<file path="src/rtl/serial_subtractor_nbit.sv">
// serial_subtractor_nbit: bit-serial N-bit subtractor, d = x - y - b_in.
// One full-subtractor cell is reused for N clocks, LSB first, with the ripple
// borrow held in a flop. start/busy/done handshake toward a controlling FSM.
// Optional feature macro: SERIAL_SUB_OVF_EN adds a registered signed-overflow
// output ovf, updated together with d/b_out.
module serial_subtractor_nbit #(
    parameter int N = 4
) (
    input  logic         clk,
    input  logic         rst_n,
    input  logic         start,
    input  logic [N-1:0] x,
    input  logic [N-1:0] y,
    input  logic         b_in,
    output logic         busy,
    output logic         done,
    output logic [N-1:0] d,
    output logic         b_out
`ifdef SERIAL_SUB_OVF_EN
    ,
    output logic         ovf
`endif
);

    localparam int CW = (N > 1) ? $clog2(N) : 1;
    localparam logic [CW-1:0] LAST = CW'(N - 1);

    typedef enum logic [1:0] {
        IDLE  = 2'd0,
        SHIFT = 2'd1,
        DONE  = 2'd2
    } state_t;

    state_t        state_q, state_d;
    logic [N-1:0]  xs_q, xs_d;
    logic [N-1:0]  ys_q, ys_d;
    logic [N-1:0]  rs_q, rs_d;
    logic          bor_q, bor_d;
    logic [CW-1:0] cnt_q, cnt_d;
    logic [N-1:0]  res_q, res_d;
    logic          bout_q, bout_d;
`ifdef SERIAL_SUB_OVF_EN
    logic          ovf_q, ovf_d;
`endif

    // Full-subtractor cell operating on the current LSBs and held borrow.
    logic          diff_bit;
    logic          bor_next;
    logic [N-1:0]  rs_shifted;

    // Single-bit difference and borrow-out of the shared subtractor cell.
    always_comb begin
        diff_bit   = xs_q[0] ^ ys_q[0] ^ bor_q;
        bor_next   = (~xs_q[0] & ys_q[0]) | (~(xs_q[0] ^ ys_q[0]) & bor_q);
        rs_shifted = {diff_bit, rs_q[N-1:1]};
    end

    // Next-state and datapath-update logic; defaults hold every register.
    always_comb begin
        state_d = state_q;
        xs_d    = xs_q;
        ys_d    = ys_q;
        rs_d    = rs_q;
        bor_d   = bor_q;
        cnt_d   = cnt_q;
        res_d   = res_q;
        bout_d  = bout_q;
`ifdef SERIAL_SUB_OVF_EN
        ovf_d   = ovf_q;
`endif
        unique case (state_q)
            IDLE: begin
                if (start) begin
                    xs_d    = x;
                    ys_d    = y;
                    bor_d   = b_in;
                    cnt_d   = '0;
                    state_d = SHIFT;
                end
            end
            SHIFT: begin
                xs_d  = xs_q >> 1;
                ys_d  = ys_q >> 1;
                bor_d = bor_next;
                rs_d  = rs_shifted;
                cnt_d = cnt_q + CW'(1);
                if (cnt_q == LAST) begin
                    // Publish the full word only on the last bit so d never shows partial results.
                    res_d   = rs_shifted;
                    bout_d  = bor_next;
`ifdef SERIAL_SUB_OVF_EN
                    // bor_q is the borrow into the MSB, bor_next the borrow out of it.
                    ovf_d   = bor_q ^ bor_next;
`endif
                    state_d = DONE;
                end
            end
            DONE: begin
                if (start) begin
                    xs_d    = x;
                    ys_d    = y;
                    bor_d   = b_in;
                    cnt_d   = '0;
                    state_d = SHIFT;
                end else begin
                    state_d = IDLE;
                end
            end
            default: begin
                state_d = IDLE;
            end
        endcase
    end

    // FSM state register.
    always_ff @(posedge clk or negedge rst_n) begin
        if (!rst_n) begin
            state_q <= IDLE;
        end else begin
            state_q <= state_d;
        end
    end

    // Operand shifters, borrow flop, counter and registered results.
    always_ff @(posedge clk or negedge rst_n) begin
        if (!rst_n) begin
            xs_q   <= '0;
            ys_q   <= '0;
            rs_q   <= '0;
            bor_q  <= 1'b0;
            cnt_q  <= '0;
            res_q  <= '0;
            bout_q <= 1'b0;
`ifdef SERIAL_SUB_OVF_EN
            ovf_q  <= 1'b0;
`endif
        end else begin
            xs_q   <= xs_d;
            ys_q   <= ys_d;
            rs_q   <= rs_d;
            bor_q  <= bor_d;
            cnt_q  <= cnt_d;
            res_q  <= res_d;
            bout_q <= bout_d;
`ifdef SERIAL_SUB_OVF_EN
            ovf_q  <= ovf_d;
`endif
        end
    end

    // Outputs come straight from registers; no input-to-output path.
    always_comb begin
        busy  = (state_q == SHIFT);
        done  = (state_q == DONE);
        d     = res_q;
        b_out = bout_q;
`ifdef SERIAL_SUB_OVF_EN
        ovf   = ovf_q;
`endif
    end

endmodule

</file>
<file path="config.mk">
export PLATFORM = asap7
export DESIGN_NAME = serial_subtractor_nbit
export DESIGN_NICKNAME = d
export VERILOG_FILES = /design/src/rtl/serial_subtractor_nbit.sv
export SDC_FILE = /design/constraint.sdc
export NUM_CORES = 1
export LEC_CHECK = 0
export BUFFER_PORTS_ARGS = -buffer_cell BUFx2_ASAP7_75t_R
export CAP_MARGIN = 5
export CORE_MARGIN = 1.2
export CORE_UTILIZATION = 55
export CORNER = BC
export DETAILED_ROUTE_END_ITERATION = 10
export GPL_TIMING_DRIVEN = 1
export PLACE_DENSITY = 0.78
export SYNTH_ARGS = -nofsm -noshare
export SYNTH_HDL_FRONTEND = slang
export SYNTH_SLANG_ARGS = --single-unit
</file>
<file path="constraint.sdc">
# times in ps, capacitances in fF
create_clock -name clk -period 160 [get_ports clk]
set_input_delay 48 -clock clk [delete_from_list [all_inputs] [get_ports clk]]
set_output_delay 48 -clock clk [all_outputs]
set_load 5 [all_outputs]
</file>
==> results of run 1 <==
-- metal layers --
layer | routed length, µm | up-vias
M7 | 0 | -
M2 | 95 | 617
M1 | - | 440
M6 | 0 | 0
M5 | 12 | 0
M3 | 145 | 49
M4 | 24 | 14
-- power breakdown --
group / internal [µW] / switching (µW) / leakage [µW]
Sequential: 338 / 84.7 / 0.00244
Clock: 29.9 / 65.5 / 0.000196
Combinational: 357 / 338 / 0.00667
-- cell usage in the layout, fill, tap and decap left out, types with 2 or more instances in the layout --
cell         netlist  routed
NAND2x1            5       5
AND2x4             1       2
OA211x2            4       4
AND3x1             3       3
INVx2              1       2
TIEHIx1            1      21
AO21x1            13      13
INVx1             20      19
AO32x1             5       5
NOR2x1             6       6
AND4x1             6       6
AOI21x1           10      10
BUFx2              3      14
DFFASRHQNx1       21      21
BUFx3              1      20
BUFx6f             2       2
-- flip-flops by register name, indices dropped and copies added (netlist names) --
register,cells
d,4
xs_q,4
ys_q,4
rs_q,3
cnt_q,2
state_q,2
b_out,1
bor_q,1
-- Yosys cell counts (all sizes together) --
cell,n,area [µm²]
AND2,2,0.2333
AND3,3,0.2624
AND4,6,0.6124
AO21,13,1.137
AO32,5,0.5832
AOI21,10,1.166
BUF,6,0.5978
DFFASRHQN,21,7.961
FA,1,0.2041
INV,21,0.9331
NAND2,5,0.4374
NOR2,6,0.5249
OA21,1,0.1021
OA211,4,0.4666
OR2,1,0.08748
OR3,2,0.1895
TIEHI,1,0.04374
-- timing repair --
action                                  4_1_cts  5_1_grt
gates resized for setup                       4       11
cloned                                        0        0
hold endpoints to repair                      0        0
setup buffers                                 6        4
pin swaps                                     0        5
endpoints found under the setup margin        6        8
-- through the flow --
step / setup TNS [ps] / utilization / cells / power [µW]
floorplan: 0 / - / 128 / 911.1
global placement: 0 / 0.6983 / 184 / 995.8
detailed placement: 0 / 0.6983 / 184 / 1007
CTS: -41.50 / 0.7325 / 194 / 1144
global route: -112.3 / 0.7596 / 198 / 1261
finish: -67.01 / 0.7596 / 198 / 1214
-- cells by family after synthesis --
kind of cell / after synthesis / synth area share
flops: 21 / 0.5122
simple gates: 25 / 0.1510
buf+inv: 27 / 0.09850
fa+ha+maj: 1 / 0.01313
other cells: 1 / 0.002814
compound gates: 33 / 0.2223
-- area by class of cell --
class | count | share of cell area
Inverter | 21 | 0.04643
Clock buffer | 3 | 0.01071
Clock inverter | 1 | 0.004286
Tie cell | 21 | 0.04500
Sequential cell | 21 | 0.3900
Timing Repair Buffer | 34 | 0.1521
Tap cell | 38 | 0.05429
Multi-Input combinational cell | 59 | 0.2971
-- worst max-delay path by stage --
stage	start	endpoint	slack [ps]	cells past startpoint
floorplan	state_q[0]$_DFFE_PN0P_	busy	10	3
global placement	ys_q[0]$_DFFE_PN0P_	d[3]$_DFFE_PN0P_	14	4
detailed placement	ys_q[0]$_DFFE_PN0P_	d[3]$_DFFE_PN0P_	8	4
CTS	state_q[0]$_DFFE_PN0P_	busy	-23	4
global route	state_q[0]$_DFFE_PN0P_	busy	-28	4
finish	state_q[0]$_DFFE_PN0P_	busy	-21	4
==> flow_metrics.tcl, run 1 <==
set metrics [dict create \
    crit_slowest_cell "DFFASRHQNx1" \
    hp-class "in2async" \
    crit_path_cell_trace "INVx2 -> NAND2x1 -> INVx1 -> BUFx3" \
    pin_count 19 \
    synth-seq-area-share 0.5122 \
    nets 174 \
    critPathMaxFanout 2 \
    yosysWarnings 1 \
    design_area_um2 20.41 \
    worst-r2r-cell-count 7 \
    rsz0062_at_grt "true" \
    ys_types 22 \
    ys_ff_latch 21 \
    chipWidth_um 7.715 \
    insertion_delay_ps 36 \
    coreArea_um2 26.87 \
    dp_hpwl_um 199.8 \
    grtUsagem2 0.1243 \
    final-hold-violation-count 0 \
    routed_wl_um 277 \
    setup_viol 7 \
    syn_area_per_cell_um2 0.1439 \
    num-fill-cells 129 \
    start_util 0.5784 \
    multi_input_area_um2 6.065 \
    cts_tree "done" \
    period_share 1.132 \
    final.setup_skew_ps 3.392 \
    dr_total_vias 1120 \
    first_pass_iters 4 \
    cts_max_path_buffers 2 \
    area_delta_synth_final_pct 31.33 \
    via_per_inst 5.657 \
    cts.reportedPaths.clkPinSlew_ps 28 \
    ant_nets 0 \
    overflow 0 \
    pre_cts_ws_ps 7.724 \
    relSlewSlack 0.7931 \
    grtUsagem3 0.1213 \
    layout-drive-gt1-share 0.3063 \
    synthCells 108 \
    clock_sinks 21 \
    grt_util_all_layers 0.05859 \
    path_buf_inv 3 \
    critPathLaunchType "register" \
    cts_made_buffers 3 \
    powerDensity_nw_per_um2 59460 \
    row_count 19 \
    grt_pass1_wl_um 455 \
    drc 0 \
    place_area_um2 18.76 \
    layout_setup_ws_ps -21.07 \
    timing.fmax_ghz 5.523 \
    use_m4 0.01751 \
    critical_path_arrival_ps 133 \
    cts_max_level 1 \
    cts_root_buf "BUFx2" \
    worst_hold_slack_ps 17.10 \
    worst_pin_slew_ps 66.22 \
    grt_max_degree 23 \
    cap_violations 0 \
    drtIter0Drc 55 \
    irDropWorstVdd_v 0.02459 \
    place_congestion 0.4715 \
    netlist_area_um2 15.54 \
    status "finished with violations" \
    period_minus_slack_ps 181.1 \
    rr_endpoint "xs_q[1]$_DFFE_PN0P_" \
    io_buffer_count 18 \
    crit_family "flip-flops" \
    r2r_setup_slack_ps -7 \
    die-height_um 7.715 \
    register_area_um2 7.961 \
    reg2reg_from "state_q[0]$_DFFE_PN0P_" \
    worstPathRequired_ps 112 \
    ctsHoldBuffers 0 \
    antenna_cells 0 \
    drv_slew 0 \
    p_leak_uw 0.009311 \
    grt_pass1_vias 1076 \
    grt-busiest-layer "M2" \
    violations "setup timing" \
    die-area_um2 59.52 \
    crit_type "reg2out" \
    endpoint_kind "output pin" \
    max_stage_delay_ps 50 \
    routedWlPerCell_um 1.399 \
]
Power figures use the tool's default switching activity.
==> inputs of run 2 (changes only) <==
Settings changed: ABC_AREA set to 1, PLACE_DENSITY 0.78 to 0.77.
==> flow_metrics.tcl, run 2 <==
set metrics [dict create \
    layout.cells.non_filler 226 \
    via_per_inst 5.226 \
    yosysWarnings 1 \
    grt_max_degree 22 \
    synthDominantCellAreaShare 0.4187 \
    synthArstFlopShare 1.000 \
    wl_m4_um 21 \
    routedWlPerCell_um 1.319 \
    worst_pin_slew_ps 66.20 \
    period_minus_slack_ps 180.1 \
    insertion_delay_ps 35 \
    num-fill-cells 181 \
    cts_max_path_buffers 2 \
    wl_m3_um 143 \
    p_comb_frac 0.642 \
    drv_slew 0 \
    critPathMaxFanout 3 \
    worst_hold_slack_ps 17.44 \
    violations "setup timing" \
    setup_viol 2 \
    synthFlopType "DFFASRHQNx1" \
    multi_input_area_um2 8.938 \
    relSlewSlack 0.7931 \
    grt_util_all_layers 0.05648 \
    first_pass_iters 2 \
    rsz0062_at_grt "true" \
    grt_pass1_wl_um 486 \
    ys_ff_latch 21 \
    dp_cells 213 \
    place_congestion 0.4533 \
    clkPwrFrac 0.069 \
    internal_power_uw 696.8 \
    critical_path_arrival_ps 132 \
    cts_max_level 1 \
    drtIter0Drc 20 \
    area_delta_synth_final_pct 25.92 \
    period_share 1.126 \
    cap_violations 0 \
    antenna_cells 0 \
    irDropWorstVdd_v 0.02869 \
    status "finished with violations" \
    pwr-share-seq 0.288 \
    cts.reportedPaths.clkPinSlew_ps 27 \
    cts_root_buf "BUFx2" \
    die-height_um 8.279 \
    register_area_um2 7.961 \
    chipWidth_um 8.279 \
    hp-class "in2async" \
    powerDensity_nw_per_um2 56570 \
    row_count 21 \
    syn_area_per_cell_um2 0.1474 \
    ant_nets 0 \
    start_util 0.5750 \
    synth-seq-area-share 0.4187 \
    p_sw_frac 0.4855 \
    final.setup_skew_ps 3.890 \
    rr_endpoint "cnt_q[0]$_DFFE_PN0P_" \
    critPathLaunchType "register" \
    reg2reg_from "state_q[0]$_DFFE_PN0P_" \
    grt_pass1_vias 1100 \
    r2r_setup_slack_ps 1 \
    layout_setup_ws_ps -20.14 \
    io_buffer_count 18 \
    routed_wl_um 298 \
    dp_hpwl_um 228.5 \
    yosysMostFrequentCell "INVx1" \
    clock_sinks 21 \
    dr_total_vias 1181 \
    worst-r2r-cell-count 6 \
    p_sw_uw 657.5 \
    drc 0 \
    cts_tree "done" \
    synthCells 129 \
    ctsHoldBuffers 0 \
    pin_count 19 \
    final_common_cell "INVx1" \
    worstPathRequired_ps 112 \
    synth.area.top_cells "DFFASRHQNx1, NAND3x1, NOR2x1" \
    overflow 0 \
    cts_made_buffers 3 \
    synthTopCellsByCount "INVx1, DFFASRHQNx1, NOR2x1, NAND2x1, NAND3x1" \
    endpoint_kind "output pin" \
    netlist_area_um2 19.01 \
    coreArea_um2 33.07 \
    synth_largest_area_cell "DFFASRHQNx1" \
    crit_type "reg2out" \
    setup_tns_ps -39.11 \
    layout-drive-gt1-share 0.2935 \
    p_leak_uw 0.01134 \
    ys_types 18 \
    final-hold-violation-count 0 \
    timing.fmax_ghz 5.551 \
    final_cell_mix "INVx1, DFFASRHQNx1, TIEHIx1, BUFx3, NOR2x1" \
    die-area_um2 68.54 \
    wl_m2_um 117 \
    nets 198 \
]
-- run 2: metal layers --
layer  global-route usage  share of wire  vias up
M1                      -              -      472
M2                 0.1298           0.39      643
M3                 0.1082           0.48       52
M4                0.01463          0.070       14
M5                0.02404          0.047        0
M6                      0              0        0
M7                      0              0        -
-- run 2: logic make-up after synthesis --
family / synth area share
fa+ha+maj: 0.01074
compound gates: 0.08436
simple gates: 0.3689
other cells: 0.002301
buf+inv: 0.1150
flops: 0.4187
-- run 2: repair_timing --
| action | 4_1_cts | 5_1_grt |
|---|---|---|
| gates resized for setup | 4 | 10 |
| hold endpoints to repair | 0 | 0 |
| gates cloned | 0 | 1 |
| pin swaps | 0 | 1 |
| setup buffers | 4 | 4 |
| endpoints found under the setup margin | 2 | 25 |
-- run 2: cell type report --
type | instances | share of cell area
Clock buffer | 4 | 0.01218
Inverter | 29 | 0.06029
Multi-Input combinational cell | 74 | 0.3733
Sequential cell | 21 | 0.3325
Tap cell | 42 | 0.05116
Tie cell | 21 | 0.03837
Timing Repair Buffer | 35 | 0.1322
-- run 2: stage by stage --
| stage | worst slack, ps | total power (µW) | utilization | cell area (µm²) |
|---|---|---|---|---|
| after floorplan | 0.7346 | 1088 | - | 19.96 |
| after global placement | 11.36 | 1168 | 0.6830 | 22.58 |
| after detailed placement | 8.690 | 1178 | 0.6830 | 22.58 |
| after CTS | -19.20 | 1307 | 0.7050 | 23.31 |
| after global routing | -26.15 | 1408 | 0.7240 | 23.94 |
| final | -20.14 | 1354 | 0.7240 | 23.94 |
-- run 2: critical path, stage by stage, from the launching register on --
cell and delay, ps:
DFFASRHQNx1 58, INVx3 12, NOR2x2 10, BUFx6f 15
-- run 2: worst max path at each step --
stage	start	end	slack [ps]	depth (start not counted)
6_report	state_q[1]$_DFFE_PN0P_	busy	-20	3
5_1_grt	state_q[1]$_DFFE_PN0P_	busy	-26	3
4_1_cts	state_q[1]$_DFFE_PN0P_	busy	-19	3
3_5_place_dp	state_q[0]$_DFFE_PN0P_	d[0]$_DFFE_PN0P_	9	6
3_3_place_gp	state_q[0]$_DFFE_PN0P_	d[3]$_DFFE_PN0P_	11	6
2_1_floorplan	state_q[1]$_DFFE_PN0P_	busy	0.7	3
-- run 2: power by group through the flow --
stage | combinational [µW] | clock [µW] | sequential [µW]
2_1_floorplan | 694 | 0 | 394
3_3_place_gp | 772 | 0 | 396
3_5_place_dp | 781 | 0 | 397
4_1_cts | 823 | 95.5 | 389
5_1_grt | 910 | 100 | 397
6_report | 870 | 94.1 | 391
==> inputs of run 3 (changes only) <==
Settings changed: CORE_UTILIZATION 55 to 52, PLACE_DENSITY 0.77 to 0.76.
Clock period 160 ps to 150 ps, I/O delays scaled along.
==> flow_metrics.tcl, run 3 (same netlist as run 2, synthesis figures left out) <==
set metrics [dict create \
    drtIter0Drc 31 \
    nets 206 \
    p_comb_frac 0.687 \
    area_delta_synth_final_pct 36.97 \
    dr_total_vias 1160 \
    layout.cells.non_filler 234 \
    cts_root_buf "BUFx2" \
    wl_m2_um 110 \
    timing.fmax_ghz 5.679 \
    chipWidth_um 8.446 \
    max_stage_delay_ps 53 \
    insertion_delay_ps 35 \
    io_buffer_count 18 \
    clock_sinks 21 \
    critPathLaunchType "register" \
    p_leak_uw 0.01338 \
    wl_m4_um 19 \
    grt_max_degree 22 \
    violations "setup timing" \
    cap_violations 0 \
    place_area_um2 22.95 \
    routed_wl_um 311 \
    ctsHoldBuffers 0 \
    overflow 0 \
    start_util 0.5594 \
    powerDensity_nw_per_um2 62600 \
    critical_path_arrival_ps 131 \
    critPathMaxFanout 2 \
    num-fill-cells 166 \
    relSlewSlack 0.7889 \
    worstPathRequired_ps 105 \
    grt_pass1_vias 1254 \
    die-height_um 8.446 \
    worst-r2r-cell-count 7 \
    die-area_um2 71.33 \
    routedWlPerCell_um 1.329 \
    grt_util_all_layers 0.05903 \
    drc 0 \
    period_minus_slack_ps 176.1 \
    r2r_setup_slack_ps -20 \
    crit_slowest_cell "DFFASRHQNx1" \
    setup_viol 23 \
    row_count 21 \
    reg2reg_from "state_q[1]$_DFFE_PN0P_" \
    cts_made_buffers 3 \
    pre_cts_ws_ps 2.758 \
    coreArea_um2 33.99 \
    cts_max_level 1 \
    final-hold-violation-count 0 \
    final.setup_skew_ps 3.069 \
    cts_max_path_buffers 2 \
    worst_hold_slack_ps 15.56 \
    design_area_um2 26.04 \
    final_cell_mix "INVx1, BUFx3, DFFASRHQNx1, TIEHIx1" \
    final_util 0.7662 \
    final_common_cell "INVx1" \
    layout-drive-gt1-share 0.3698 \
    cts_tree "done" \
    clkPwrFrac 0.061 \
    place_congestion 0.4872 \
    irDropWorstVdd_v 0.01483 \
    via_per_inst 4.957 \
    hp-class "in2async" \
    pwr-share-seq 0.252 \
    rr_endpoint "xs_q[0]$_DFFE_PN0P_" \
    p_sw_uw 787.6 \
    first_pass_iters 2 \
    antenna_cells 0 \
    dp_hpwl_um 223 \
    crit_type "reg2out" \
    status "finished with violations" \
    dp_cells 215 \
    crit_path_cell_trace "BUFx3 -> NOR2x2 -> BUFx6f" \
    endpoint_kind "output pin" \
    grt_pass1_wl_um 529 \
    cts.reportedPaths.clkPinSlew_ps 25 \
    period_share 1.174 \
    p_sw_frac 0.4832 \
    wl_m3_um 169 \
    layout_setup_ws_ps -26.07 \
    pin_count 19 \
    internal_power_uw 842.4 \
    drv_slew 0 \
    rsz0062_at_grt "true" \
    ant_nets 0 \
    worst_pin_slew_ps 67.56 \
]
run 3: changes by cell type in the layout (fill, tap and decap cells not counted), moves of 2 or more:
cell	previous run	this run
NAND2x1	14	12
NAND3x2	0	7
BUFx6f	4	7
NAND3x1	12	5
BUFx3	19	24
NAND2x2	8	10
run 3: worst max-delay path: cells and delay by family, from the launching register on:
kind,cells,cell delay [ps]
DFF,1,53
buffers and inverters,2,34
and+or+nand+nor,1,8
run 3: worst max path at each step:
stage,startpoint,slack (ps),endpoint
finish,state_q[1]$_DFFE_PN0P_,-26,done
global route,state_q[0]$_DFFE_PN0P_,-32,done
CTS,state_q[0]$_DFFE_PN0P_,-27,done
detailed placement,ys_q[0]$_DFFE_PN0P_,3,d[3]$_DFFE_PN0P_
global placement,ys_q[0]$_DFFE_PN0P_,5,d[3]$_DFFE_PN0P_
floorplan,state_q[1]$_DFFE_PN0P_,-6,busy
run 3: power by group through the flow:
| stage | clock, µW | combinational (µW) | sequential, µW |
|---|---|---|---|
| after floorplan | 0 | 751 | 417 |
| after global placement | 0 | 853 | 416 |
| after detailed placement | 0 | 862 | 419 |
| after CTS | 101 | 991 | 409 |
| after global routing | 108 | 1170 | 417 |
| final | 99.8 | 1120 | 411 |
run 3: cell type report:
type / count / area, µm² / area share
Multi-Input combinational cell: 74 / 10.03 / 0.3852
Clock buffer: 4 / 0.2916 / 0.01120
Tap cell: 42 / 1.225 / 0.04703
Tie cell: 21 / 0.9185 / 0.03527
Sequential cell: 21 / 7.961 / 0.3057
Inverter: 29 / 1.429 / 0.05487
Timing Repair Buffer: 43 / 4.184 / 0.1607
run 3: routing by layer:
layer	up-vias	global-route usage	part of all wire
M1	481	-	-
M2	630	0.1237	0.35
M3	36	0.1244	0.54
M4	13	0.02087	0.061
M5	0	0.01929	0.042
M6	0	0	0
M7	-	0	0
run 3: through the flow:
stage / TNS, ps / power (µW)
after floorplan: -42.18 / 1169
after global placement: 0 / 1270
after detailed placement: 0 / 1281
after CTS: -75.78 / 1501
after global routing: -455.6 / 1695
final: -328.0 / 1630
run 3: what timing repair did:
| item | CTS | global route |
|---|---|---|
| setup endpoints to repair | 8 | 22 |
| gates resized for setup | 13 | 14 |
| cloned | 1 | 0 |
| setup buffers | 10 | 4 |
| pin swaps | 8 | 2 |
| hold endpoints to repair | 0 | 0 |
